This run uses the IHP SG13G2 PDK with a modified .lib file. The gates' delay, capacitance and power values were changed, so the results differ from those of the original IHP SG13G2. The other PDK files (.lef, .gds, wire RC) are unchanged.

## config.mk

```make
export PLATFORM = ihp-sg13g2
export DESIGN_NAME = fifo_word_unpacker
export DESIGN_NICKNAME = d
export VERILOG_FILES = /design/src/rtl/fifo_word_unpacker.sv
export SDC_FILE = /design/constraint.sdc
export NUM_CORES = 1
export LEC_CHECK = 0
export BUFFER_PORTS_ARGS = -buffer_cell sg13g2_buf_4
export CORE_UTILIZATION = 52
export CTS_BUF_LIST = sg13g2_buf_2
export DETAILED_ROUTE_END_ITERATION = 8
export LIB_FILES = /design/modified/sg13g2_stdcell_typ_1p20V_25C.lib
export PLACE_DENSITY_LB_ADDON = 0.1
export SYNTH_ARGS = -nofsm -noshare
export SYNTH_HDL_FRONTEND = slang
export SYNTH_SLANG_ARGS = --single-unit
```

## constraint.sdc

```tcl
create_clock -name clk -period 3.6 [get_ports clk]
set_clock_uncertainty 0.1 [all_clocks]
set_input_delay 0.72 -clock clk [delete_from_list [all_inputs] [get_ports clk]]
set_output_delay 0.72 -clock clk [all_outputs]
set_load 0.02 [all_outputs]
```

## src/rtl/fifo_word_unpacker.sv

```systemverilog
// Drains W-bit words from a synchronous FIFO and emits them as B-bit beats on valid/ready.
// Beat order: LSB slice first by default; define UNPACK_MSB_FIRST_EN for MSB slice first.
module fifo_word_unpacker #(
  parameter int unsigned W = 32,
  parameter int unsigned B = 8
) (
  input  logic         clk,
  input  logic         rst,
  input  logic         fifo_empty,
  input  logic [W-1:0] fifo_data,
  output logic         fifo_rd_en,
  output logic [B-1:0] out_data,
  output logic         out_valid,
  input  logic         out_ready,
  output logic         out_last,
  output logic         busy,
  output logic [15:0]  words_done
);

  localparam int unsigned N  = W / B;
  localparam int unsigned IW = (N > 1) ? $clog2(N) : 1;
  localparam logic [IW-1:0] LAST_IDX = IW'(N - 1);

  typedef enum logic [1:0] {IDLE, READ, LOAD, SEND} state_e;

  state_e        state_q, state_d;
  logic [IW-1:0] idx_q, idx_d;
  logic [W-1:0]  sr_q, sr_d;
  logic [B-1:0]  out_data_q, out_data_d;
  logic          out_valid_q, out_valid_d;
  logic          out_last_q, out_last_d;
  logic          rd_en_q, rd_en_d;
  logic          busy_q, busy_d;
  logic [15:0]   words_done_q, words_done_d;
  logic          hs;

  // Beat currently at the head of the shift register.
  function automatic logic [B-1:0] head_beat(input logic [W-1:0] v);
`ifdef UNPACK_MSB_FIRST_EN
    return v[W-1 -: B];
`else
    return v[B-1:0];
`endif
  endfunction

  // Advance the shift register so the next beat sits at the head.
  function automatic logic [W-1:0] shift_beat(input logic [W-1:0] v);
`ifdef UNPACK_MSB_FIRST_EN
    return v << B;
`else
    return v >> B;
`endif
  endfunction

  // Next-state and registered-output computation.
  always_comb begin
    state_d      = state_q;
    idx_d        = idx_q;
    sr_d         = sr_q;
    out_data_d   = out_data_q;
    out_valid_d  = 1'b0;
    words_done_d = words_done_q;
    hs           = (state_q == SEND) && out_ready;

    case (state_q)
      IDLE: begin
        if (!fifo_empty) state_d = READ;
      end
      READ: begin
        state_d = LOAD;
      end
      LOAD: begin
        sr_d        = fifo_data;
        idx_d       = '0;
        out_data_d  = head_beat(fifo_data);
        out_valid_d = 1'b1;
        state_d     = SEND;
      end
      SEND: begin
        out_valid_d = 1'b1;
        if (hs) begin
          if (idx_q == LAST_IDX) begin
            words_done_d = words_done_q + 16'd1;
            idx_d        = '0;
            out_valid_d  = 1'b0;
            state_d      = IDLE;
          end else begin
            sr_d       = shift_beat(sr_q);
            idx_d      = idx_q + IW'(1);
            out_data_d = head_beat(sr_d);
          end
        end
      end
      default: state_d = IDLE;
    endcase

    rd_en_d    = (state_d == READ);
    busy_d     = (state_d != IDLE);
    out_last_d = out_valid_d && (idx_d == LAST_IDX);
  end

  always_ff @(posedge clk) begin
    if (rst) begin
      state_q      <= IDLE;
      idx_q        <= '0;
      sr_q         <= '0;
      out_data_q   <= '0;
      out_valid_q  <= 1'b0;
      out_last_q   <= 1'b0;
      rd_en_q      <= 1'b0;
      busy_q       <= 1'b0;
      words_done_q <= '0;
    end else begin
      state_q      <= state_d;
      idx_q        <= idx_d;
      sr_q         <= sr_d;
      out_data_q   <= out_data_d;
      out_valid_q  <= out_valid_d;
      out_last_q   <= out_last_d;
      rd_en_q      <= rd_en_d;
      busy_q       <= busy_d;
      words_done_q <= words_done_d;
    end
  end

  assign fifo_rd_en = rd_en_q;
  assign out_data   = out_data_q;
  assign out_valid  = out_valid_q;
  assign out_last   = out_last_q;
  assign busy       = busy_q;
  assign words_done = words_done_q;

endmodule

```

## ihp-sg13g2_excerpts/config.mk

```make
# Some lines of ihp-sg13g2/config.mk
# The design's config.mk overrides what is set with ?=.
export DONT_USE_CELLS += \
sg13g2_lgcp_1 \
sg13g2_sighold \
sg13g2_slgcp_1 \
sg13g2_dfrbp_2
export CORE_MARGIN ?= 17.5
export PLACE_DENSITY ?= 0.65
export MIN_ROUTING_LAYER    ?= Metal2
export MAX_ROUTING_LAYER    ?= Metal5
```

## ihp-sg13g2_excerpts/tech.lef

```lef
# Some lines of ihp-sg13g2/lef/sg13g2_tech.lef
LAYER Metal2
  TYPE ROUTING ;
  DIRECTION VERTICAL ;
  PITCH 0.48 ;
  WIDTH 0.20 ;
END Metal2
LAYER Metal3
  TYPE ROUTING ;
  DIRECTION HORIZONTAL ;
  PITCH 0.42 ;
  WIDTH 0.20 ;
END Metal3
LAYER Metal4
  TYPE ROUTING ;
  DIRECTION VERTICAL ;
  PITCH 0.48 ;
  WIDTH 0.20 ;
END Metal4
LAYER Metal5
  TYPE ROUTING ;
  DIRECTION HORIZONTAL ;
  PITCH 0.42 ;
  WIDTH 0.20 ;
END Metal5
# Some lines of ihp-sg13g2/lef/sg13g2_stdcell.lef
SITE CoreSite
  CLASS CORE ;
  SIZE 0.48 BY 3.78 ;
END CoreSite
```

## ihp-sg13g2_excerpts/setRC.tcl

```tcl
# Some lines of ihp-sg13g2/setRC.tcl
# kohm/um and pF/um, for estimates until the routed wires are extracted.
set_layer_rc -layer Metal2 -resistance 2.53519E-03 -capacitance 1.69121E-04
set_layer_rc -layer Metal3 -resistance 1.54329E-03 -capacitance 1.82832E-04
set_layer_rc -layer Metal4 -resistance 6.31424E-04 -capacitance 1.66454E-04
set_layer_rc -layer Metal5 -resistance 6.84051E-04 -capacitance 8.57431E-05
set_wire_rc -signal -resistance 2.07259E-03 -capacitance 1.73072E-04
set_wire_rc -clock -resistance 2.48603E-03 -capacitance 1.44812E-04
```

## ihp-sg13g2_excerpts/modified/cells.lib

```liberty
/* modified .lib (not the original values) */
/* Excerpt of the modified library that the flow read. Cells: for some kinds of gate, the type with
   the most total area after synthesis (run 1). Some cells of the worst setup path after synthesis
   (run 1) are included. Delay tables are given for some arcs of that path, cut to the rows and
   columns near its slews and loads. Further tables are examples, with their first few index points
   only. Everything else is left out. */
/* /design/modified/sg13g2_stdcell_typ_1p20V_25C.lib (modified) */
library (sg13g2_stdcell_typ_1p20V_25C) {
  delay_model : table_lookup;
  capacitive_load_unit (1,pf);
  leakage_power_unit : "1pW";
  time_unit : "1ns";
  voltage_unit : "1V";
  nom_voltage : 1.2;
  power_lut_template (POWER_7x7ds1) {
    variable_1 : input_transition_time;
    variable_2 : total_output_net_capacitance;
  }
  lu_table_template (TIMING_DELAY_7x7ds1) {
    variable_1 : input_net_transition;
    variable_2 : total_output_net_capacitance;
  }
  power_lut_template (passive_POWER_7x1ds1) {
    variable_1 : input_transition_time;
  }
  cell (sg13g2_a21oi_1) {
    area : 9.072;
    cell_leakage_power : 182.018;
    pin (Y) {
      direction : "output";
      function : "!((A1*A2)+B1)";
      max_capacitance : 0.3;
      timing () {
        related_pin : "A2";
        timing_sense : negative_unate;
        timing_type : combinational;
        cell_rise (TIMING_DELAY_7x7ds1) {
          index_1 ("0.0186, 0.0966");
          index_2 ("0.001, 0.0234, 0.039");
          values ( \
            "0.0445059, 0.151025, 0.224206", \
            "0.0673308, 0.177906, 0.251201" \
          );
        }
      }
    }
    pin (A1) {
      direction : "input";
      capacitance : 0.00271253;
    }
    pin (A2) {
      direction : "input";
      capacitance : 0.00274454;
    }
    pin (B1) {
      direction : "input";
      capacitance : 0.00259046;
    }
  }
  cell (sg13g2_and3_1) {
    area : 12.7008;
    cell_leakage_power : 244.926;
    pin (X) {
      direction : "output";
      function : "(A*B*C)";
      max_capacitance : 0.3;
      timing () {
        related_pin : "A";
        timing_sense : positive_unate;
        timing_type : combinational;
        cell_rise (TIMING_DELAY_7x7ds1) {
          index_1 ("0.0186, 0.0966, 0.174");
          index_2 ("0.001, 0.0234");
          values ( \
            "0.0791124, 0.145647", \
            "0.107096, 0.17408", \
            "0.127467, 0.195802" \
          );
        }
      }
    }
    pin (A) {
      direction : "input";
      capacitance : 0.00314429;
    }
    pin (B) {
      direction : "input";
      capacitance : 0.00311787;
    }
    pin (C) {
      direction : "input";
      capacitance : 0.00312788;
    }
  }
  cell (sg13g2_buf_1) {
    area : 7.2576;
    cell_leakage_power : 148.928;
    pin (X) {
      direction : "output";
      function : "A";
      max_capacitance : 0.3;
    }
    pin (A) {
      direction : "input";
      capacitance : 0.00217285;
    }
  }
  cell (sg13g2_buf_4) {
    area : 14.5152;
    pin (X) {
      direction : "output";
      function : "A";
      max_capacitance : 1.2;
      timing () {
        related_pin : "A";
        timing_sense : positive_unate;
        timing_type : combinational;
        cell_fall (TIMING_DELAY_7x7ds1) {
          index_1 ("0.0186, 0.0966");
          index_2 ("0.001, 0.0936");
          values ( \
            "0.0668157, 0.135511", \
            "0.106834, 0.176609" \
          );
        }
      }
    }
    pin (A) {
      direction : "input";
      capacitance : 0.00355406;
    }
  }
  cell (sg13g2_dfrbpq_1) {
    area : 48.9888;
    cell_leakage_power : 816.826;
    pin (Q) {
      direction : "output";
      function : "IQ";
      max_capacitance : 0.3;
      timing () {
        related_pin : "CLK";
        timing_sense : non_unate;
        timing_type : rising_edge;
        cell_rise (TIMING_DELAY_7x7ds1) {
          index_1 ("0.0186, 0.0966, 0.174");
          index_2 ("0.001, 0.0234");
          values ( \
            "0.214147, 0.303532", \
            "0.26562, 0.355792", \
            "0.300786, 0.390793" \
          );
        }
      }
    }
    pin (CLK) {
      direction : "input";
      capacitance : 0.00276968;
      internal_power () {
        rise_power (passive_POWER_7x1ds1) {
          index_1 ("0.0186, 0.0966");
          values ( \
            "0.0114887, 0.0110869" \
          );
        }
      }
    }
    pin (D) {
      direction : "input";
      capacitance : 0.00141962;
    }
    pin (RESET_B) {
      direction : "input";
      capacitance : 0.00508666;
    }
    ff (IQ,IQN) {
      clear : "RESET_B'";
      clocked_on : "CLK";
      next_state : "D";
    }
  }
  cell (sg13g2_inv_1) {
    area : 5.4432;
    cell_leakage_power : 85.6844;
    pin (Y) {
      direction : "output";
      function : "!(A)";
      max_capacitance : 0.3;
      timing () {
        related_pin : "A";
        timing_sense : negative_unate;
        timing_type : combinational;
        cell_rise (TIMING_DELAY_7x7ds1) {
          index_1 ("0.0186, 0.0966");
          index_2 ("0.001, 0.0234");
          values ( \
            "0.0285849, 0.118007", \
            "0.0553684, 0.177057" \
          );
        }
      }
    }
    pin (A) {
      direction : "input";
      capacitance : 0.00298215;
    }
  }
  cell (sg13g2_mux2_1) {
    area : 18.144;
    cell_leakage_power : 445.874;
    pin (X) {
      direction : "output";
      function : "(!S*A0)+(S*A1)";
      max_capacitance : 0.3;
      timing () {
        related_pin : "A0";
        timing_sense : positive_unate;
        timing_type : combinational;
        cell_rise (TIMING_DELAY_7x7ds1) {
          index_1 ("0.0186, 0.0966");
          index_2 ("0.001, 0.0234, 0.039");
          values ( \
            "0.0738744, 0.139909, 0.181417", \
            "0.107082, 0.173428, 0.215026" \
          );
        }
      }
      internal_power () {
        related_pin : "S";
        rise_power (POWER_7x7ds1) {
          index_1 ("0.0186, 0.0966, 0.174");
          index_2 ("0.001, 0.0234, 0.039");
          values ( \
            "0.0104383, 0.010876, 0.0109076", \
            "0.0103332, 0.0107487, 0.0108159", \
            "0.0102974, 0.0106314, 0.0107023" \
          );
        }
      }
    }
    pin (A0) {
      direction : "input";
      capacitance : 0.00261372;
    }
    pin (A1) {
      direction : "input";
      capacitance : 0.00271153;
    }
    pin (S) {
      direction : "input";
      capacitance : 0.00474729;
    }
  }
  cell (sg13g2_nand3_1) {
    area : 9.072;
    cell_leakage_power : 178.729;
    pin (Y) {
      direction : "output";
      function : "!(A*B*C)";
      max_capacitance : 0.3;
      timing () {
        related_pin : "C";
        timing_sense : negative_unate;
        timing_type : combinational;
        cell_fall (TIMING_DELAY_7x7ds1) {
          index_1 ("0.0186, 0.0966");
          index_2 ("0.001, 0.0234");
          values ( \
            "0.0582941, 0.196363", \
            "0.0845508, 0.228238" \
          );
        }
      }
    }
    pin (A) {
      direction : "input";
      capacitance : 0.00316775;
    }
    pin (B) {
      direction : "input";
      capacitance : 0.00331044;
    }
    pin (C) {
      direction : "input";
      capacitance : 0.00327709;
    }
  }
  cell (sg13g2_nor3_1) {
    area : 9.072;
    cell_leakage_power : 166.397;
    pin (Y) {
      direction : "output";
      function : "!(A+B+C)";
      max_capacitance : 0.3;
      timing () {
        related_pin : "A";
        timing_sense : negative_unate;
        timing_type : combinational;
        cell_rise (TIMING_DELAY_7x7ds1) {
          index_1 ("0.0186, 0.0966, 0.174");
          index_2 ("0.001, 0.0234, 0.039");
          values ( \
            "0.0829079, 0.29765, 0.445113", \
            "0.110527, 0.327223, 0.475148", \
            "0.127301, 0.350658, 0.498814" \
          );
        }
      }
      internal_power () {
        related_pin : "C";
        rise_power (POWER_7x7ds1) {
          index_1 ("0.0186, 0.0966, 0.174");
          index_2 ("0.001, 0.0234");
          values ( \
            "0.00290438, 0.00322386", \
            "0.00277239, 0.00301411", \
            "0.00288754, 0.00295958" \
          );
        }
      }
    }
    pin (A) {
      direction : "input";
      capacitance : 0.00289054;
    }
    pin (B) {
      direction : "input";
      capacitance : 0.00290137;
    }
    pin (C) {
      direction : "input";
      capacitance : 0.00278281;
    }
  }
  cell (sg13g2_o21ai_1) {
    area : 9.072;
    cell_leakage_power : 191.226;
    pin (Y) {
      direction : "output";
      function : "!((A1+A2)*B1)";
      max_capacitance : 0.3;
      timing () {
        related_pin : "A1";
        timing_sense : negative_unate;
        timing_type : combinational;
        cell_rise (TIMING_DELAY_7x7ds1) {
          index_1 ("0.0186, 0.0966");
          index_2 ("0.001, 0.0234, 0.039");
          values ( \
            "0.0534732, 0.178902, 0.264787", \
            "0.0762786, 0.204826, 0.290938" \
          );
        }
      }
    }
    pin (A1) {
      direction : "input";
      capacitance : 0.00451788;
    }
    pin (A2) {
      direction : "input";
      capacitance : 0.0044764;
    }
    pin (B1) {
      direction : "input";
      capacitance : 0.0043009;
    }
  }
  cell (sg13g2_or3_1) {
    area : 12.7008;
    cell_leakage_power : 148.746;
    pin (X) {
      direction : "output";
      function : "(A+B+C)";
      max_capacitance : 0.3;
      timing () {
        related_pin : "B";
        timing_sense : positive_unate;
        timing_type : combinational;
        cell_fall (TIMING_DELAY_7x7ds1) {
          index_1 ("0.0186, 0.0966");
          index_2 ("0.001, 0.0234, 0.039");
          values ( \
            "0.178069, 0.282301, 0.334897", \
            "0.217218, 0.321823, 0.374986" \
          );
        }
      }
    }
    pin (A) {
      direction : "input";
      capacitance : 0.00321685;
    }
    pin (B) {
      direction : "input";
      capacitance : 0.00313426;
    }
    pin (C) {
      direction : "input";
      capacitance : 0.00297982;
    }
  }
  cell (sg13g2_or4_1) {
    area : 14.5152;
    pin (X) {
      direction : "output";
      function : "(A+B+C+D)";
      max_capacitance : 0.3;
      timing () {
        related_pin : "A";
        timing_sense : positive_unate;
        timing_type : combinational;
        cell_fall (TIMING_DELAY_7x7ds1) {
          index_1 ("0.174, 0.3294");
          index_2 ("0.001, 0.0234");
          values ( \
            "0.321645, 0.44337", \
            "0.360811, 0.485528" \
          );
        }
      }
    }
    pin (A) {
      direction : "input";
      capacitance : 0.00320893;
    }
    pin (B) {
      direction : "input";
      capacitance : 0.00309647;
    }
    pin (C) {
      direction : "input";
      capacitance : 0.00305584;
    }
    pin (D) {
      direction : "input";
      capacitance : 0.00295404;
    }
  }
  cell (sg13g2_tiehi) {
    area : 7.2576;
    cell_leakage_power : 78.3892;
    pin (L_HI) {
      direction : "output";
      function : "1";
    }
  }
  cell (sg13g2_xnor2_1) {
    area : 14.5152;
    cell_leakage_power : 329.156;
    pin (Y) {
      direction : "output";
      function : "!(A^B)";
      max_capacitance : 0.3;
      timing () {
        related_pin : "A";
        timing_sense : non_unate;
        timing_type : combinational;
        cell_rise (TIMING_DELAY_7x7ds1) {
          index_1 ("0.0186, 0.0966, 0.174");
          index_2 ("0.001, 0.0234, 0.039");
          values ( \
            "0.0766985, 0.262845, 0.389649", \
            "0.115532, 0.308202, 0.435519", \
            "0.139657, 0.347377, 0.475795" \
          );
        }
      }
    }
    pin (A) {
      direction : "input";
      capacitance : 0.00624019;
    }
    pin (B) {
      direction : "input";
      capacitance : 0.00564802;
    }
  }
}
```

# results with the modified .lib
Word level (Yosys, flattened, before mapping)

Index checks and enable logic that the tools add are counted.

Flip-flop bits (word level): 64
Latch bits: 0
Memory bits (writable): 0
Bits in read-only memories: 0
Input port bits: 36
Memories kept: 0

Add/sub/neg operators: 2
Multiply operators: 0
Divide/modulo/power cells: 0
$lt $le $gt $ge: 0
Eq/ne operators: 8
Shift operators: 0
Mux-type cells: 16
Bitwise gates (word level): 0
Reductions and logical operators: 7

Operators with widths:

| operator                                             | number |
|---|---|
| 2-to-1 mux 32 bit                                    | 2 |
| case mux 32 bit (2 select lines)                     | 1 |
| adder 16 x 1 -> 16 bit (second input constant)       | 1 |
| 2-to-1 mux 8 bit                                     | 2 |
| case mux 8 bit (2 select lines)                      | 1 |
| 2-to-1 mux 2 bit                                     | 5 |
| equality test 2 bit (second input constant)          | 4 |
| case mux 2 bit (4 select lines)                      | 1 |
| AND reduction 3 bit                                  | 2 |
| equality test 2 x 1 -> 1 bit (second input constant) | 2 |
| != test 2 bit (second input constant)                | 2 |
| case mux 2 bit (2 select lines)                      | 1 |
| nonzero test 2 bit                                   | 2 |
| adder 2 x 1 -> 2 bit (second input constant)         | 1 |
| logical AND 1 bit                                    | 2 |
| logical NOT 2 bit                                    | 1 |
| 2-to-1 mux 1 bit                                     | 2 |
| case mux 1 bit (2 select lines)                      | 1 |

Longest topological paths before layout

Gate-level depths: netlist (run 1).

Depth in word-level cells: 6
Depth in mapped cells: 7
Depth with buffers taken out: 4

Worst setup path after synthesis (run 1)

Ideal clock, no wire load.

Path kind: input -> register
Start: input out_ready
End: register words_done_q[15], in the netlist words_done[15]
Setup time: 168 ps
Data arrival time: 1622 ps
Data required time: 3332 ps
Setup slack: 1710 ps
Stages on the path: 5
Path buffers: 1
Path through: nand3_1 -> or4_1 -> buf_4 -> or3_1 -> a21oi_1

Word-level cells in the longest chain between the ends: 2

Ends and longest elaborated chain:

| item                          | RTL line | text |
|---|---|---|
| from (decl)                   | 14       | `input logic out_ready,` |
| logical AND 1 bit             | 63       | `hs = (state_q == SEND) && out_ready;` |
| AND reduction 3 bit (no line) | --       |  |
| to (signal assigned)          | 122      | `words_done_q <= words_done_d;` |
| to (decl)                     | 34       | `logic [15:0] words_done_q, words_done_d;` |

No other way between the ends.
A chain may end at the register's enable or synchronous reset.

Worst setup path after layout (run 1)

Start: input out_ready
End: register words_done_q[11], in the netlist words_done[11]

The elaborated chain is that of the path after synthesis.

Cells and area after synthesis (run 1), for the excerpt's cell types

Instances and area:

| library cell                  | number | area of all instances (sq um) |
|---|---|---|
| dfrbpq_1                      | 56     | 2743.4 |
| mux2_1                        | 26     | 471.7 |
| nor3_1                        | 51     | 462.7 |
| a21oi_1                       | 42     | 381.0 |
| buf_1                         | 29     | 210.5 |
| o21ai_1                       | 17     | 154.2 |
| nand3_1                       | 11     | 99.8 |
| or3_1                         | 6      | 76.2 |
| xnor2_1                       | 4      | 58.1 |
| inv_1                         | 6      | 32.7 |
| buf_4                         | 2      | 29.0 |
| or4_1                         | 2      | 29.0 |
| and3_1                        | 2      | 25.4 |
| tiehi                         | 1      | 7.3 |
| types not in the excerpt (15) | 46     | 448.1 |
| all cells                     | 301    | 5229.0 |

Slew, load and delay along the worst setup path after synthesis (run 1)

Ideal clock, no wire load.

Path kind: input -> register
Arrival at the input port: 0.7200 ns

Arcs:

| library cell | arc   | edge in and out | input slew (ns) | fanout | output load (pF) | arc delay (ns) | arrival at the output (ns) |
|---|---|---|---|---|---|---|---|
| nand3_1      | C->Y  | rise->fall      | 0.0000          | 7      | 0.0234           | 0.1884         | 0.9084 |
| or4_1        | A->X  | fall->fall      | 0.2230          | 1      | 0.0034           | 0.3472         | 1.2556 |
| buf_4        | A->X  | fall->fall      | 0.0640          | 8      | 0.0311           | 0.1126         | 1.3682 |
| or3_1        | B->X  | fall->fall      | 0.0423          | 1      | 0.0027           | 0.1979         | 1.5661 |
| a21oi_1      | A2->Y | fall->rise      | 0.0491          | 1      | 0.0014           | 0.0554         | 1.6215 |

Data arrival time: 1.6215 ns
Data required time: 3.3318 ns
Setup slack: 1.7102 ns

# results with the modified .lib
==> flow_results.org, run 1 <==
** Detailed routing
- After detailed routing, the number of remaining DRC violations is 0.
- Average vias per placed instance :: 5.52
- Wl on Metal2 :: 5060 um
- Across all layers, the routed design uses 2337 vias.
- DRT Pass-1 Iters :: 4
- Iteration-0 DRC Markers :: 145
- Detailed-routed wire length on Metal4 :: 91 um
- The routed design uses 3860 um of Metal3 wire.
- Final antenna-violating net count :: 0
- For this block, the routed nets add up to 9010 um of wire.
- Post-detailed-route wirelength per cell :: 21.3 um

** Critical path
- For the worst setup path, the data arrival time is 1.98 ns.
- STA classifies the critical path startpoint as a primary input.
- In this run the worst path has a maximum fanout of 8.
- For the worst setup path, the data required time is 3.62 ns.
- Kind of critical path :: primary input to flop
- STA classifies the critical path endpoint as a flop.

** Floorplan
- Die Footprint :: 0.0183 sq mm
- DIE WIDTH :: 135 um
- Ports :: 64
- Die Y :: 135 um
- The floorplan has 26 rows.
- Starting density of the core :: 53.3%
- After floorplanning, the core was sized to cover 0.00981 sq mm.
- The design received a total of 0 well taps at floorplan.

** Timing
- Final period util :: 54.4%
- The number of hold violations in the final report came to 0.
- The number of max-slew violations in the final report is 0.
- Final setup violating endpoints :: 0
- In the post-route analysis, the smallest setup slack over all paths is 1.64 ns.
- Headroom to the max-slew limit :: 87.6%
- Fin Setup TNS :: 0 ns
- Number of max-fanout violations in the final report :: 0
- Setup repair after global routing left no endpoint under its margin.
- Transition time at the pin with the least slew margin :: 0.311 ns
- Min Clock Period, post-route :: 1.96 ns
- Derived from the worst setup path, the maximum achievable clock frequency is 0.510 GHz.

** Cells and area
- Area of combinational cells with multiple inputs :: 0.00219 sq mm
- # nets final :: 461
- The finished layout holds 423 standard cells, fillers aside.
- Area grow syn2layout :: 25.6%
- Cells with a size suffix above 1 make up 17.5% of the layout.
- In the final layout, flip-flops and latches occupy 0.00274 sq mm.
- Post-route cell area :: 0.00657 sq mm
- The number of antenna diodes in the final layout is 0.
- The layout has 494 filler cells.

** Clock network
- H-tree lvl count :: 3
- At the later pin of the worst-skew pair, clock insertion delay measures 0.28 ns.
- Post-CTS repair changed the size of 0 cells.
- Counting every sink on the clock net gives 56.
- Clock root buffer :: sg13g2_buf_2
- Counting along the longest clock path gives a buffer depth of 2.
- TritonCTS buffer count :: 9
- After clock tree synthesis, the setup repair step added 0 buffers.
- Quantity of hold-fixing buffers added after cts :: 0
- Clock tree from TritonCTS :: built
- Clock-pin transition on the worst setup and hold timing paths :: 0.09 ns

** Run
- Maximum capacitance violations :: 0

** Outcome
- The flow ran to the end, and the final reports show no timing, DRC or antenna violations.

** Yosys
- Area share of the leading cell type in the synthesized netlist :: 52.5%
- The synthesized netlist contains 29 unique library cells.
- Mapped Area :: 0.00523 sq mm
- Post-Synthesis Cells :: 301
- Top cells by area, synth :: sg13g2_dfrbpq_1 52%, sg13g2_mux2_1 9.0%, sg13g2_nor3_1 8.8%
- The synthesized design contains 56 register bits.
- Yosys synthesis warning count :: 1
- sg13g2_dfrbpq_1 takes more of the synthesized area than any other cell.
- Fraction of the yosys area taken by sequential cells :: 52.5%
- Averaged over all synthesized cells, the footprint is 17.4 sq um.

** Global route
- In the global route stage, overall resource usage came out at 7.23%.
- First-pass GRT wire length :: 15000 um
- Grt total ovfl :: 0
- Entering global routing, the biggest net connects 9 pins.
- Initial antenna violation count :: 0
- Via count of the first global-routing pass :: 2575

** Power
- The analysis attributes to cell leakage a power of 335 nW.
- The analysis attributes to net switching a power of 210 uW.
- The worst-case IR drop observed on VDD is 1.57 mV.
- Overall power after layout :: 1.26 mW
- The clock network accounts for 14.1% of the total power.
- Sw frac :: 16.6%
- Cell-internal power :: 1.05 mW
- Of the total power, combinational logic draws 12.1%.
- Share of total power in sequential cells :: 73.8%
- Power spread over the standard cell area amounts to 192 mW/mm^2.

** Placed design
- Setup Slack @ Placement :: 1.36 ns
- Post-DP HPWL :: 7080 um
- Port buffering added 63 buffers.
- Final weighted congestion in routability-driven placement :: 0.498
- Number of cells in the design after placement :: 414
- Instance area after placement :: 0.00649 sq mm

** Worst hold path
- Type of the tightest min-delay check :: flop to flop
## synth_stat cells, drive strengths merged
| cell type | instances |
|---|---|
| dfrbpq | 56 |
| or4 | 2 |
| nor2 | 13 |
| inv | 6 |
| and3 | 2 |
| mux2 | 26 |
| xor2 | 3 |
| nor4 | 3 |
| a21oi | 42 |
| buf | 33 |
| and2 | 1 |
| nand3b | 3 |
| nand4 | 6 |
| or2 | 2 |
| o21ai | 17 |
| a22oi | 2 |
| nor2b | 2 |
| a21o | 1 |
| nand2 | 6 |
| nand2b | 2 |
| xnor2 | 4 |
| tiehi | 1 |
| nand3 | 11 |
| nor3 | 51 |
| or3 | 6 |
## final timing paths
check        depth (start not counted)  slack, ns              to      start
max                                  5       1.64  words_done[11]  out_ready
min                                  2       0.28         sr_q[9]    sr_q[9]
max reg2reg                          4       1.75  words_done[11]   idx_q[1]
min reg2reg                          2       0.28         sr_q[9]    sr_q[9]
## power groups by stage
stage	combinational [mW]	sequential, mW	clock (mW)
floorplan	0.0958	0.949	0
global placement	0.151	0.952	0
detailed placement	0.153	0.954	0
CTS	0.153	0.932	0.185
global route	0.172	0.932	0.208
finish	0.153	0.933	0.178
## sequential cells by signal, indices dropped and copies added, names as in the netlist
register    count
busy            1
fifo_rd_en      1
idx_q           2
out_last        1
out_valid       1
sr_q           32
state_q         2
words_done     16
## cells by family (layout without fill, tap and decap cells)
kind of cell	count (synthesis)	count (layout)	share of synthesized area, %
buf+inv	39	106	5.55
xor+xnor	7	7	1.94
mux	26	26	9.02
simple gates	110	110	20.0
other cells	1	56	0.139
compound gates	62	62	10.9
flops	56	56	52.5
## final cells by class
| cell class | instances | area share [%] |
|---|---|---|
| clock buffer | 9 | 1.24 |
| inverter | 6 | 0.497 |
| multi-input combinational | 205 | 33.3 |
| sequential | 56 | 41.8 |
| tie | 56 | 6.19 |
| timing repair buffer | 91 | 17.0 |
## layer usage
layer	vias up	global-route usage (%)	share of wire, %
Metal5	-	0	0
Metal4	0	0	1.0
Metal3	19	11.1	43
Metal2	1017	18.7	56
Metal1	1301	-	-
## per-stage QoR
step                hold WS (ns)  util [%]
global placement           0.249      66.1
global route               0.303      67.0
detailed placement         0.252      66.1
finish                     0.283      67.0
floorplan                  0.233         -
CTS                        0.284      67.0
## placed cells by master, fill, tap and decap left out
cell / instances
sg13g2_nand2_1: 5
sg13g2_nand4_1: 6
sg13g2_or2_1: 2
sg13g2_o21ai_1: 17
sg13g2_buf_2: 9
sg13g2_nor4_1: 2
sg13g2_nor2_1: 13
sg13g2_a22oi_1: 2
sg13g2_a21o_1: 1
sg13g2_nor2b_1: 2
sg13g2_nor3_1: 51
sg13g2_inv_1: 6
sg13g2_and3_1: 2
sg13g2_buf_4: 63
sg13g2_tiehi: 56
sg13g2_or4_1: 2
sg13g2_nand2b_1: 2
sg13g2_buf_1: 28
sg13g2_or3_1: 6
sg13g2_xor2_1: 3
sg13g2_dfrbpq_1: 56
sg13g2_nand2_2: 1
sg13g2_and2_1: 1
sg13g2_nand3b_1: 3
sg13g2_a21oi_1: 42
sg13g2_nand3_1: 11
sg13g2_xnor2_1: 4
sg13g2_nor4_2: 1
sg13g2_mux2_1: 26
## critical path, stage by stage
cell,delay [ns]
sg13g2_buf_4,0.09
sg13g2_nand3_1,0.26
sg13g2_or4_1,0.55
sg13g2_or3_1,0.27
sg13g2_a21oi_1,0.08
No activity file was read; power rests on OpenSTA's default activity.
==> inputs of run 2 (changes only) <==
ABC_AREA = 1   (was not set)
clock period = 1.81 ns   (was 3.6 ns; I/O delays follow)
# results with the modified .lib
==> run 2 against run 1 <==
  * Combinational power is 70% higher
  * Total power increased by 96%
  * Via count down 3.8%
  * Hold slack worse by 0.13 ns
  * Clock power up 97%
  * Sequential cell count did not move
  * First-iteration DRC count shrank 23%
  * Final cell count up 2.4%
  * Worst setup slack worse by 1.5 ns
  * Clock-buffer cell count did not move
  * Synthesized cell count down 2.3%
  * Non-clock buffer count is 10 higher
  * Largest cell class unchanged
==> flow_results.org, run 2 <==
** Detailed routing
- The detailed-routed wire length on Metal4 was 164 um (was 91 um).
- The via-per-instance ratio came to 5.19 (was 5.52).
- The number of DRC violations after detailed routing was 0 (unchanged).
- DR vias :: 2249 (was 2337)
- The total routed wire length on the Metal2 layer was 4650 um (was 5060 um).
- DRT Pass-1 Iters :: 4 (unchanged)
- Iteration-0 DRC Markers :: 111 (was 145)
- Final antenna-violating net count :: 0 (unchanged)
- Routed Wire Length :: 8390 um (was 9010 um)
- The average wire per cell in the routed design came to 19.4 um (was 21.3 um).
- The total Metal3 wirelength after detailed routing was 3580 um (was 3860 um).

** Yosys
- Yosys synthesis warning count :: 1 (unchanged)
- Commonest cells in the netlist: 64 x sg13g2_a21oi_1, 56 x sg13g2_dfrbpq_1, 30 x sg13g2_nor2_1, 28 x sg13g2_nor2b_1 (was 56 x sg13g2_dfrbpq_1, 51 x sg13g2_nor3_1, 42 x sg13g2_a21oi_1, 29 x sg13g2_buf_1, 26 x sg13g2_mux2_1).
- The most repeated cell in the gate-level netlist after synthesis was sg13g2_a21oi_1 (was sg13g2_dfrbpq_1).
- The instance count of the mapped netlist was 294 (was 301).
- The total of flip-flops plus latches after synthesis is 56 (unchanged).
- The cell taking the most area after synthesis is sg13g2_dfrbpq_1 (unchanged).
- Area share of the leading cell type in the synthesized netlist :: 57.4% (was 52.5%)
- Count of different cell masters after synthesis :: 20 (was 29)
- The dominant synthesized flop cell is sg13g2_dfrbpq_1 (unchanged).
- The mean instance size in the synthesized netlist was 16.3 sq um (was 17.4 sq um).
- Top cells by area, synth :: sg13g2_dfrbpq_1 57%, sg13g2_a21oi_1 12%, sg13g2_nor2b_1 5.3% (was sg13g2_dfrbpq_1 52%, sg13g2_mux2_1 9.0%, sg13g2_nor3_1 8.8%)
- Mapped Area :: 0.00478 sq mm (was 0.00523 sq mm)
- Fraction of the yosys area taken by sequential cells :: 57.4% (was 52.5%)

** Power
- The power per unit of standard cell area is 393 mW/mm^2 (was 192 mW/mm^2).
- The power dissipated by switching net loads came to 387 uW (was 210 uW).
- The combinational share of power was 10.5% (was 12.1%).
- The switching share of total power was 15.7% (was 16.6%).
- The peak ir drop on the vdd network is 4.49 mV (was 1.57 mV).
- Lkg Pwr :: 257 nW (was 335 nW)
- Overall power after layout :: 2.47 mW (was 1.26 mW)
- Share of total power in sequential cells :: 75.3% (was 73.8%)
- The internal cell power was 2.08 mW (was 1.05 mW).
- Relative contribution of the clock network to total power :: 14.1% (about the same)

** Critical path
- The first element of the critical path was idx_q[1] (was out_ready).
- Stage delay of the slowest cell on the critical path :: 0.30 ns (was 0.55 ns)
- Kind of critical path :: flop to flop (was primary input to flop)
- The endpoint class of the critical path is a flop (unchanged).
- Critical path fanouts, max :: 5 (was 8)
- The launch instance of the worst register-to-register path is idx_q[1] (unchanged).
- Required @ worst endpoint :: 1.84 ns (was 3.62 ns)
- The launching element type of the critical path is a flop (was primary input).
- The number of buffer and inverter instances along the worst setup path was 2 (was 1).
- Crit path arrival time :: 1.75 ns (was 1.98 ns)
- The kind of cell adding the most delay to the critical path is simple AND/OR/NAND/NOR gates (unchanged).
- Critical path cell sequence: and2_1, nand3_1, nor3_2, nand4_1, nor3_2, buf_1, nand4_1, buf_1, nand2_1, nor2_1 (was buf_4, nand3_1, or4_1, or3_1, a21oi_1).
- Crit-path slowest cell :: sg13g2_dfrbpq_1 (was sg13g2_or4_1)

** Floorplan
- Std-Cell Rows :: 24 (was 26)
- The vertical die dimension came to 131 um (was 135 um).
- The core outline area came to 0.00867 sq mm (was 0.00981 sq mm).
- DIE WIDTH :: 131 um (was 135 um)
- Starting density of the core :: 55.2% (was 53.3%)
- Ports :: 64 (unchanged)
- The overall die area came to 0.0171 sq mm (was 0.0183 sq mm).
- Number of well taps :: 0 (unchanged)

** Cells and area
- The antenna diode count is 0 (unchanged).
- The most common cell after layout, fill and taps aside was sg13g2_a21oi_1 (was sg13g2_buf_4).
- Area of combinational cells with multiple inputs :: 0.00178 sq mm (was 0.00219 sq mm)
- The register ranked first by flip-flop count is sr_q (unchanged).
- Reg area :: 0.00275 sq mm (was 0.00274 sq mm)
- Post-route cell area :: 0.00629 sq mm (was 0.00657 sq mm)
- Most used cells in the layout excluding fill and tap cells: 64 x sg13g2_a21oi_1, 63 x sg13g2_buf_4, 56 x sg13g2_tiehi (was 63 x sg13g2_buf_4, 56 x sg13g2_dfrbpq_1, 56 x sg13g2_tiehi).
- The total number of nets in the final design is 471 (was 461).
- Flip-flop count of the largest register after layout :: 32 (unchanged)
- Fill cells :: 427 (was 494)
- The synthesis-to-layout area growth is 31.5% (was 25.6%).
- Proportion of layout cells with a drive suffix above 1 :: 20.1% (was 17.5%)

** Timing
- Number of pins exceeding their max-slew limit in the final report :: 0 (unchanged)
- The number of hold violations in the final report is 0 (unchanged).
- The tightest slew margin relative to the limit was 89.8% (was 87.6%).
- The number of max-fanout violations in the final report came to 0 (unchanged).
- After layout, the worst path uses 94.7% of the clock period.
- Worst hold-check slack :: 0.149 ns (was 0.283 ns)
- Final setup violating endpoints :: 0 (unchanged)
- Setup repair after global routing missed its margin :: true (was false)
- Static timing analysis puts the maximum clock frequency at 0.583 GHz.
- The smallest clock period supported by the final layout is computed as 1.71 ns.
- Transition time at the pin with the least slew margin :: 0.257 ns (was 0.311 ns)

** Clock network
- The hold buffer count at cts is 0 (unchanged).
- The CTS root buffer is sg13g2_buf_2 (unchanged).
- The number of H-tree levels was 3 (unchanged).
- The clock transition at the registers of the reported paths is 0.08 ns (was 0.09 ns).
- The clock tree from TritonCTS is built (unchanged).
- The number of CTS-inserted buffers came to 9 (unchanged).
- The maximum clock insertion buffer count came to 2 (unchanged).
- Clock sink total :: 56 (unchanged)
- Clock latency at the later pin of the worst-skew pair :: 0.28 ns (about the same)

** Global route
- First-pass GRT wire length :: 13300 um (was 15000 um)
- The via count of the first global-routing pass came to 2271 (was 2575).
- Grt total ovfl :: 0 (unchanged)
- Initial antenna violation count :: 0 (unchanged)
- The pin count of the biggest net entering global routing is 9 (unchanged).
- The global router's overall resource usage came to 6.78% (was 7.23%).

** Worst hold path
- Type of the tightest min-delay check :: primary input to flop (was flop to flop)
- Start point of the worst min-delay path :: rst (was sr_q[9])

** Placed design
- Final weighted congestion in routability-driven placement :: 0.500 (was 0.498)
- Instance area after placement :: 0.00612 sq mm (was 0.00649 sq mm)
- The total of buffers placed on input and output ports was 63 (unchanged).
- The placed wire-length estimate came to 6840 um (was 7080 um).

** Run
- Maximum capacitance violations :: 0 (unchanged)

** Outcome
- Run status :: completed (unchanged)
-- run 2: changes by cell type in the layout (fill, tap and decap cells not counted), moves of 5 or more --
cell | previous run | this run
sg13g2_mux2_1 | 26 | 0
sg13g2_nand3_1 | 11 | 4
sg13g2_buf_1 | 28 | 34
sg13g2_nor2_1 | 13 | 29
sg13g2_nor3_1 | 51 | 23
sg13g2_a21oi_1 | 42 | 64
sg13g2_or3_1 | 6 | 1
sg13g2_nor2b_1 | 2 | 27
sg13g2_inv_1 | 6 | 12
sg13g2_o21ai_1 | 17 | 26
-- run 2: area by class of cell --
type | count | area share, %
Tie cell | 56 | 6.47
Sequential cell | 56 | 43.7
Multi-Input combinational cell | 198 | 28.3
Clock buffer | 9 | 1.30
Timing Repair Buffer | 101 | 19.1
Inverter | 13 | 1.15
-- run 2: cell families (layout without fill, tap and decap cells) --
logic type / Yosys count / in the layout / synth area share [%]
buffers and inverters: 39 / 123 / 5.43
DFF: 56 / 56 / 57.4
AOI/OAI and AO/OA: 91 / 91 / 17.3
other: 1 / 56 / 0.152
and+or+nand+nor: 107 / 107 / 19.7
-- run 2: layer usage --
metal | part of all wire [%] | GRT usage [%] | vias up
Metal4 | 2.0 | 0 | 2
Metal5 | 0.036 | 0 | -
Metal3 | 43 | 10.3 | 36
Metal2 | 55 | 17.7 | 952
Metal1 | - | - | 1259
-- run 2: worst paths after layout --
kind	endpoint	slack, ns	cells past startpoint
max reg2reg	words_done[14]	0.1	10
max	words_done[14]	0.1	10
min reg2reg	sr_q[21]	0.30	2
min	words_done[6]	0.15	2
-- run 2: power by group through the flow --
stage / clock [mW] / sequential, mW / combinational [mW]
floorplan: 0 / 1.90 / 0.145
global placement: 0 / 1.90 / 0.249
detailed placement: 0 / 1.90 / 0.252
CTS: 0.365 / 1.86 / 0.253
global route: 0.403 / 1.86 / 0.289
finish: 0.350 / 1.86 / 0.260
-- run 2: repair_timing --
| action | 4_1_cts | 5_1_grt |
|---|---|---|
| setup buffers | 0 | 9 |
| gates resized for setup | 0 | 7 |
| setup endpoints to repair | 0 | 5 |
-- run 2: worst reg2reg max path, delay by kind of cell (launching register included) --
family | cells | stage delay (ns)
simple gates | 8 | 0.94
flops | 1 | 0.30
buf+inv | 2 | 0.23
-- run 2: through the flow --
| stage | utilization, % | setup slack (ns) | setup TNS, ns | instances |
|---|---|---|---|---|
| after floorplan | - | 0.171 | 0 | 349 |
| after global placement | 70.6 | 0.0949 | 0 | 415 |
| after detailed placement | 70.6 | 0.0247 | 0 | 415 |
| after CTS | 71.6 | 0.0594 | 0 | 424 |
| after global routing | 72.5 | -0.0689 | -0.188 | 433 |
| final | 72.5 | 0.0962 | 0 | 433 |
==> inputs of run 3 (changes only) <==
ABC_AREA = not set   (was 1)
PLACE_DENSITY = 0.77   (was not set)
PLACE_DENSITY_LB_ADDON = not set   (was 0.1)
# results with the modified .lib
==> run 3 against run 2 <==
  * Maximum frequency grew 0.73%
  * Combinational power is 21% higher
  * Worst setup slack gained 0.012 ns
  * Critical path type unchanged
  * Clock power is 1% higher
  * Via count rose by 5.5%
  * Non-clock buffer count shrank 1
  * Utilization shrank 4.7 points
  * Total power increased by 2.0%
  * Highest routed layer is now Metal4
  * Design area is 5.9% higher
  * Largest cell class unchanged
  * Sequential cell count unchanged
  * Largest power group unchanged
  * Final cell count down 0.23%
  * Critical path depth is 5 lower
==> flow_results.org, run 3 (synthesis results as in run 1) <==
** Cells and area
- Commonest non-fill, non-tap cell in the layout :: sg13g2_buf_4 (was sg13g2_a21oi_1)
- The register ranked first by flip-flop count is sr_q (unchanged).
- The antenna diode count is 0 (unchanged).
- Area grow syn2layout :: 27.2% (was 31.5%)
- Proportion of layout cells with a drive suffix above 1 :: 18.1% (was 20.1%)
- The number of flip-flops under the largest register name is 32 (unchanged).
- The total number of nets in the final design came to 470 (was 471).
- The filler cell count was 494 (was 427).
- Most used cells in the layout excluding fill and tap cells: 65 x sg13g2_buf_4, 56 x sg13g2_dfrbpq_1, 56 x sg13g2_tiehi (was 64 x sg13g2_a21oi_1, 63 x sg13g2_buf_4, 56 x sg13g2_tiehi).

** Outcome
- Run status :: completed (unchanged)

** Floorplan
- Die Footprint :: 0.0183 sq mm (was 0.0171 sq mm)
- The vertical die dimension was 135 um (was 131 um).
- The core outline area came to 0.00981 sq mm (was 0.00867 sq mm).
- Starting density of the core :: 53.3% (was 55.2%)
- Ports :: 64 (unchanged)
- The well-tap cell count is 0 (unchanged).
- Std-Cell Rows :: 26 (was 24)
- The width of the die came to 135 um (was 131 um).

** Global route
- Initial antenna violation count :: 0 (unchanged)
- The global router's overall resource usage is 7.48% (was 6.78%).
- Via count of the first global-routing pass :: 2542 (was 2271)
- Grt total ovfl :: 0 (unchanged)
- Maximum number of pins on one net before global-route repair :: 9 (unchanged)
- First-pass GRT wire length :: 15300 um (was 13300 um)

** Critical path
- Worst setup slack for register-to-register paths :: 0.11 ns (was 0.1 ns)
- Nature of the critical path startpoint :: flop (unchanged)
- CP endpoint kind :: flop (unchanged)
- Worst setup endpoint :: words_done[14] (unchanged)
- Kind of critical path :: flop to flop (unchanged)
- Worst r2r path cells :: 5 (was 10)
- Capture instance of the worst register-to-register path :: words_done[14] (unchanged)
- The kind of cell adding the most delay to the critical path was simple AND/OR/NAND/NOR gates (unchanged).
- Crit. path cell count :: 5 (was 10)
- Crit path arrival time :: 1.73 ns (was 1.75 ns)
- Worst setup path startpoint :: idx_q[0] (was idx_q[1])
- Critical path cell sequence: nand3_1, buf_1, nor4_2, nand4_1, mux2_1 (was and2_1, nand3_1, nor3_2, nand4_1, nor3_2, buf_1, nand4_1, buf_1, nand2_1, nor2_1).
- WP buf/inv :: 1 (was 2)
- Critical path fanouts, max :: 7 (was 5)
- The launch instance of the worst register-to-register path was idx_q[0] (was idx_q[1]).
- Crit-path slowest cell :: sg13g2_dfrbpq_1 (unchanged)
- Required @ worst endpoint :: 1.84 ns (about the same)
- The largest stage delay on the critical path came to 0.37 ns (was 0.30 ns).

** Timing
- Transition time at the pin with the least slew margin :: 0.299 ns (was 0.257 ns)
- Min Clock Period, post-route :: 1.70 ns (was 1.71 ns)
- Setup repair after global routing missed its margin :: false (was true)
- Worst setup margin :: 0.109 ns (was 0.0962 ns)
- The number of max-fanout violations in the final report is 0 (unchanged).
- The tightest slew margin relative to the limit is 88.1% (was 89.8%).
- Number of pins exceeding their max-slew limit in the final report :: 0 (unchanged)
- The final clock period utilization by the worst path was 94.0% (was 94.7%).
- The count of final setup violators was 0 (unchanged).
- Fin Setup TNS :: 0 ns (unchanged)
- Final Hold Fails :: 0 (unchanged)
- Upper clock frequency limit :: 0.588 GHz (was 0.583 GHz)

** Placed design
- Count of buffers inserted at the top-level ports :: 63 (unchanged)
- Final weighted congestion in routability-driven placement :: 0.487 (was 0.500)
- Post-DP HPWL :: 7830 um (was 6840 um)
- The setup slack at placement is 0.0546 ns (was 0.0247 ns).

** Clock network
- The clock transition at the registers of the reported paths is 0.08 ns (about the same).
- The maximum clock insertion buffer count came to 2 (unchanged).
- Clock root buffer :: sg13g2_buf_2 (unchanged)
- Clock tree from TritonCTS :: built (unchanged)
- The number of clock sinks is 56 (unchanged).
- PostCTS Resize Cnt :: 0 (unchanged)
- The number of H-tree levels is 3 (unchanged).
- The number of CTS-inserted buffers came to 9 (unchanged).
- Clock latency at the later pin of the worst-skew pair :: 0.28 ns (about the same)

** Worst hold path
- The number of cells traversed by the worst hold path was 2 (unchanged).
- The path type of the worst min-delay path is primary input to flop (unchanged).

** Power
- The power per unit of standard cell area was 379 mW/mm^2 (was 393 mW/mm^2).
- Sw power :: 421 uW (was 387 uW)
- Cell-internal power :: 2.10 mW (was 2.08 mW)
- The relative contribution of the clock network to total power came to 14.0% (was 14.1%).
- Maximum vdd drop :: 2.87 mV (was 4.49 mV)
- Sw frac :: 16.7% (was 15.7%)
- The leakage power was 329 nW (was 257 nW).
- The combinational share of power was 12.5% (was 10.5%).
- The sequential power share is 73.5% (was 75.3%).

** Detailed routing
- Routed Wire Length :: 9550 um (was 8390 um)
- The total iterations of the first detailed-routing run was 4 (unchanged).
- The via-per-instance ratio was 5.49 (was 5.19).
- The number of routed nets with antenna violations came to 0 (unchanged).
- The total Metal3 wirelength after detailed routing was 3980 um (was 3580 um).
- DR vias :: 2373 (was 2249)
- The number of DRC violations after detailed routing came to 0 (unchanged).
- The detailed-routed wire length on Metal4 came to 225 um (was 164 um).
- Iteration-0 DRC Markers :: 144 (was 111)
- The total routed wire length on the Metal2 layer is 5340 um (was 4650 um).
- Post-detailed-route wirelength per cell :: 22.1 um (was 19.4 um)

** Run
- Maximum capacitance violations :: 0 (unchanged)
-- run 3: cell count changes in the layout (fill, tap and decap cells not counted), moves of 4 or more --
cell,change
sg13g2_and2_1,-4
sg13g2_inv_1,-6
sg13g2_nor2b_1,-25
sg13g2_nand3_1,+7
sg13g2_nor3_1,+28
sg13g2_or3_1,+5
sg13g2_xnor2_1,+4
sg13g2_nor2_1,-16
sg13g2_o21ai_1,-9
sg13g2_mux2_1,+26
sg13g2_a21oi_1,-22
-- run 3: how the worst min path moves through the flow --
| stage | from | to | slack (ns) |
|---|---|---|---|
| after global routing | rst | words_done[15] | 0.09 |
| after detailed placement | sr_q[16] | sr_q[16] | 0.25 |
| after CTS | rst | words_done[15] | 0.12 |
| final | rst | words_done[15] | 0.13 |
| after floorplan | sr_q[0] | sr_q[0] | 0.23 |
| after global placement | sr_q[14] | sr_q[14] | 0.25 |
-- run 3: stage by stage --
stage | hold slack [ns] | instances | power, mW | util (%) | cell area (sq um)
after CTS | 0.123 | 430 | 2.53 | 67.6 | 6630
after global routing | 0.0919 | 432 | 2.62 | 67.8 | 6650
after floorplan | 0.233 | 356 | 2.08 | - | 5630
after detailed placement | 0.254 | 421 | 2.21 | 66.8 | 6550
after global placement | 0.249 | 421 | 2.20 | 66.8 | 6550
final | 0.129 | 432 | 2.52 | 67.8 | 6650
-- run 3: per-layer routing --
layer,vias to the layer above,global-route usage (%),share of wire [%]
Metal5,-,0,0
Metal3,41,10.9,42
Metal4,0,0,2.4
Metal1,1318,-,-
Metal2,1014,20.1,56
-- run 3: worst reg2reg max path, stage delays in order (launching register included) --
cell and delay, ns:
sg13g2_dfrbpq_1 0.37, sg13g2_nand3_1 0.27, sg13g2_buf_1 0.17, sg13g2_nor4_2 0.29, sg13g2_nand4_1 0.19, sg13g2_mux2_1 0.15
-- run 3: what timing repair did --
action                                  CTS  global route
endpoints found under the setup margin    0             3
hold buffers                              0             0
setup buffers                             0             2
-- run 3: power by group through the flow --
stage	clock (mW)	combinational [mW]	sequential [mW]
6_report	0.354	0.315	1.85
5_1_grt	0.420	0.352	1.85
4_1_cts	0.368	0.315	1.85
3_5_place_dp	0	0.315	1.89
3_3_place_gp	0	0.310	1.89
2_1_floorplan	0	0.190	1.89
-- run 3: layout make-up --
cell class	count	area, sq um	share of cell area, %
sequential	56	2740	41.2
multi-input combinational	205	2190	32.9
timing repair buffer	100	1200	18.1
tie	56	406	6.11
clock buffer	9	81.6	1.23
inverter	6	32.7	0.491
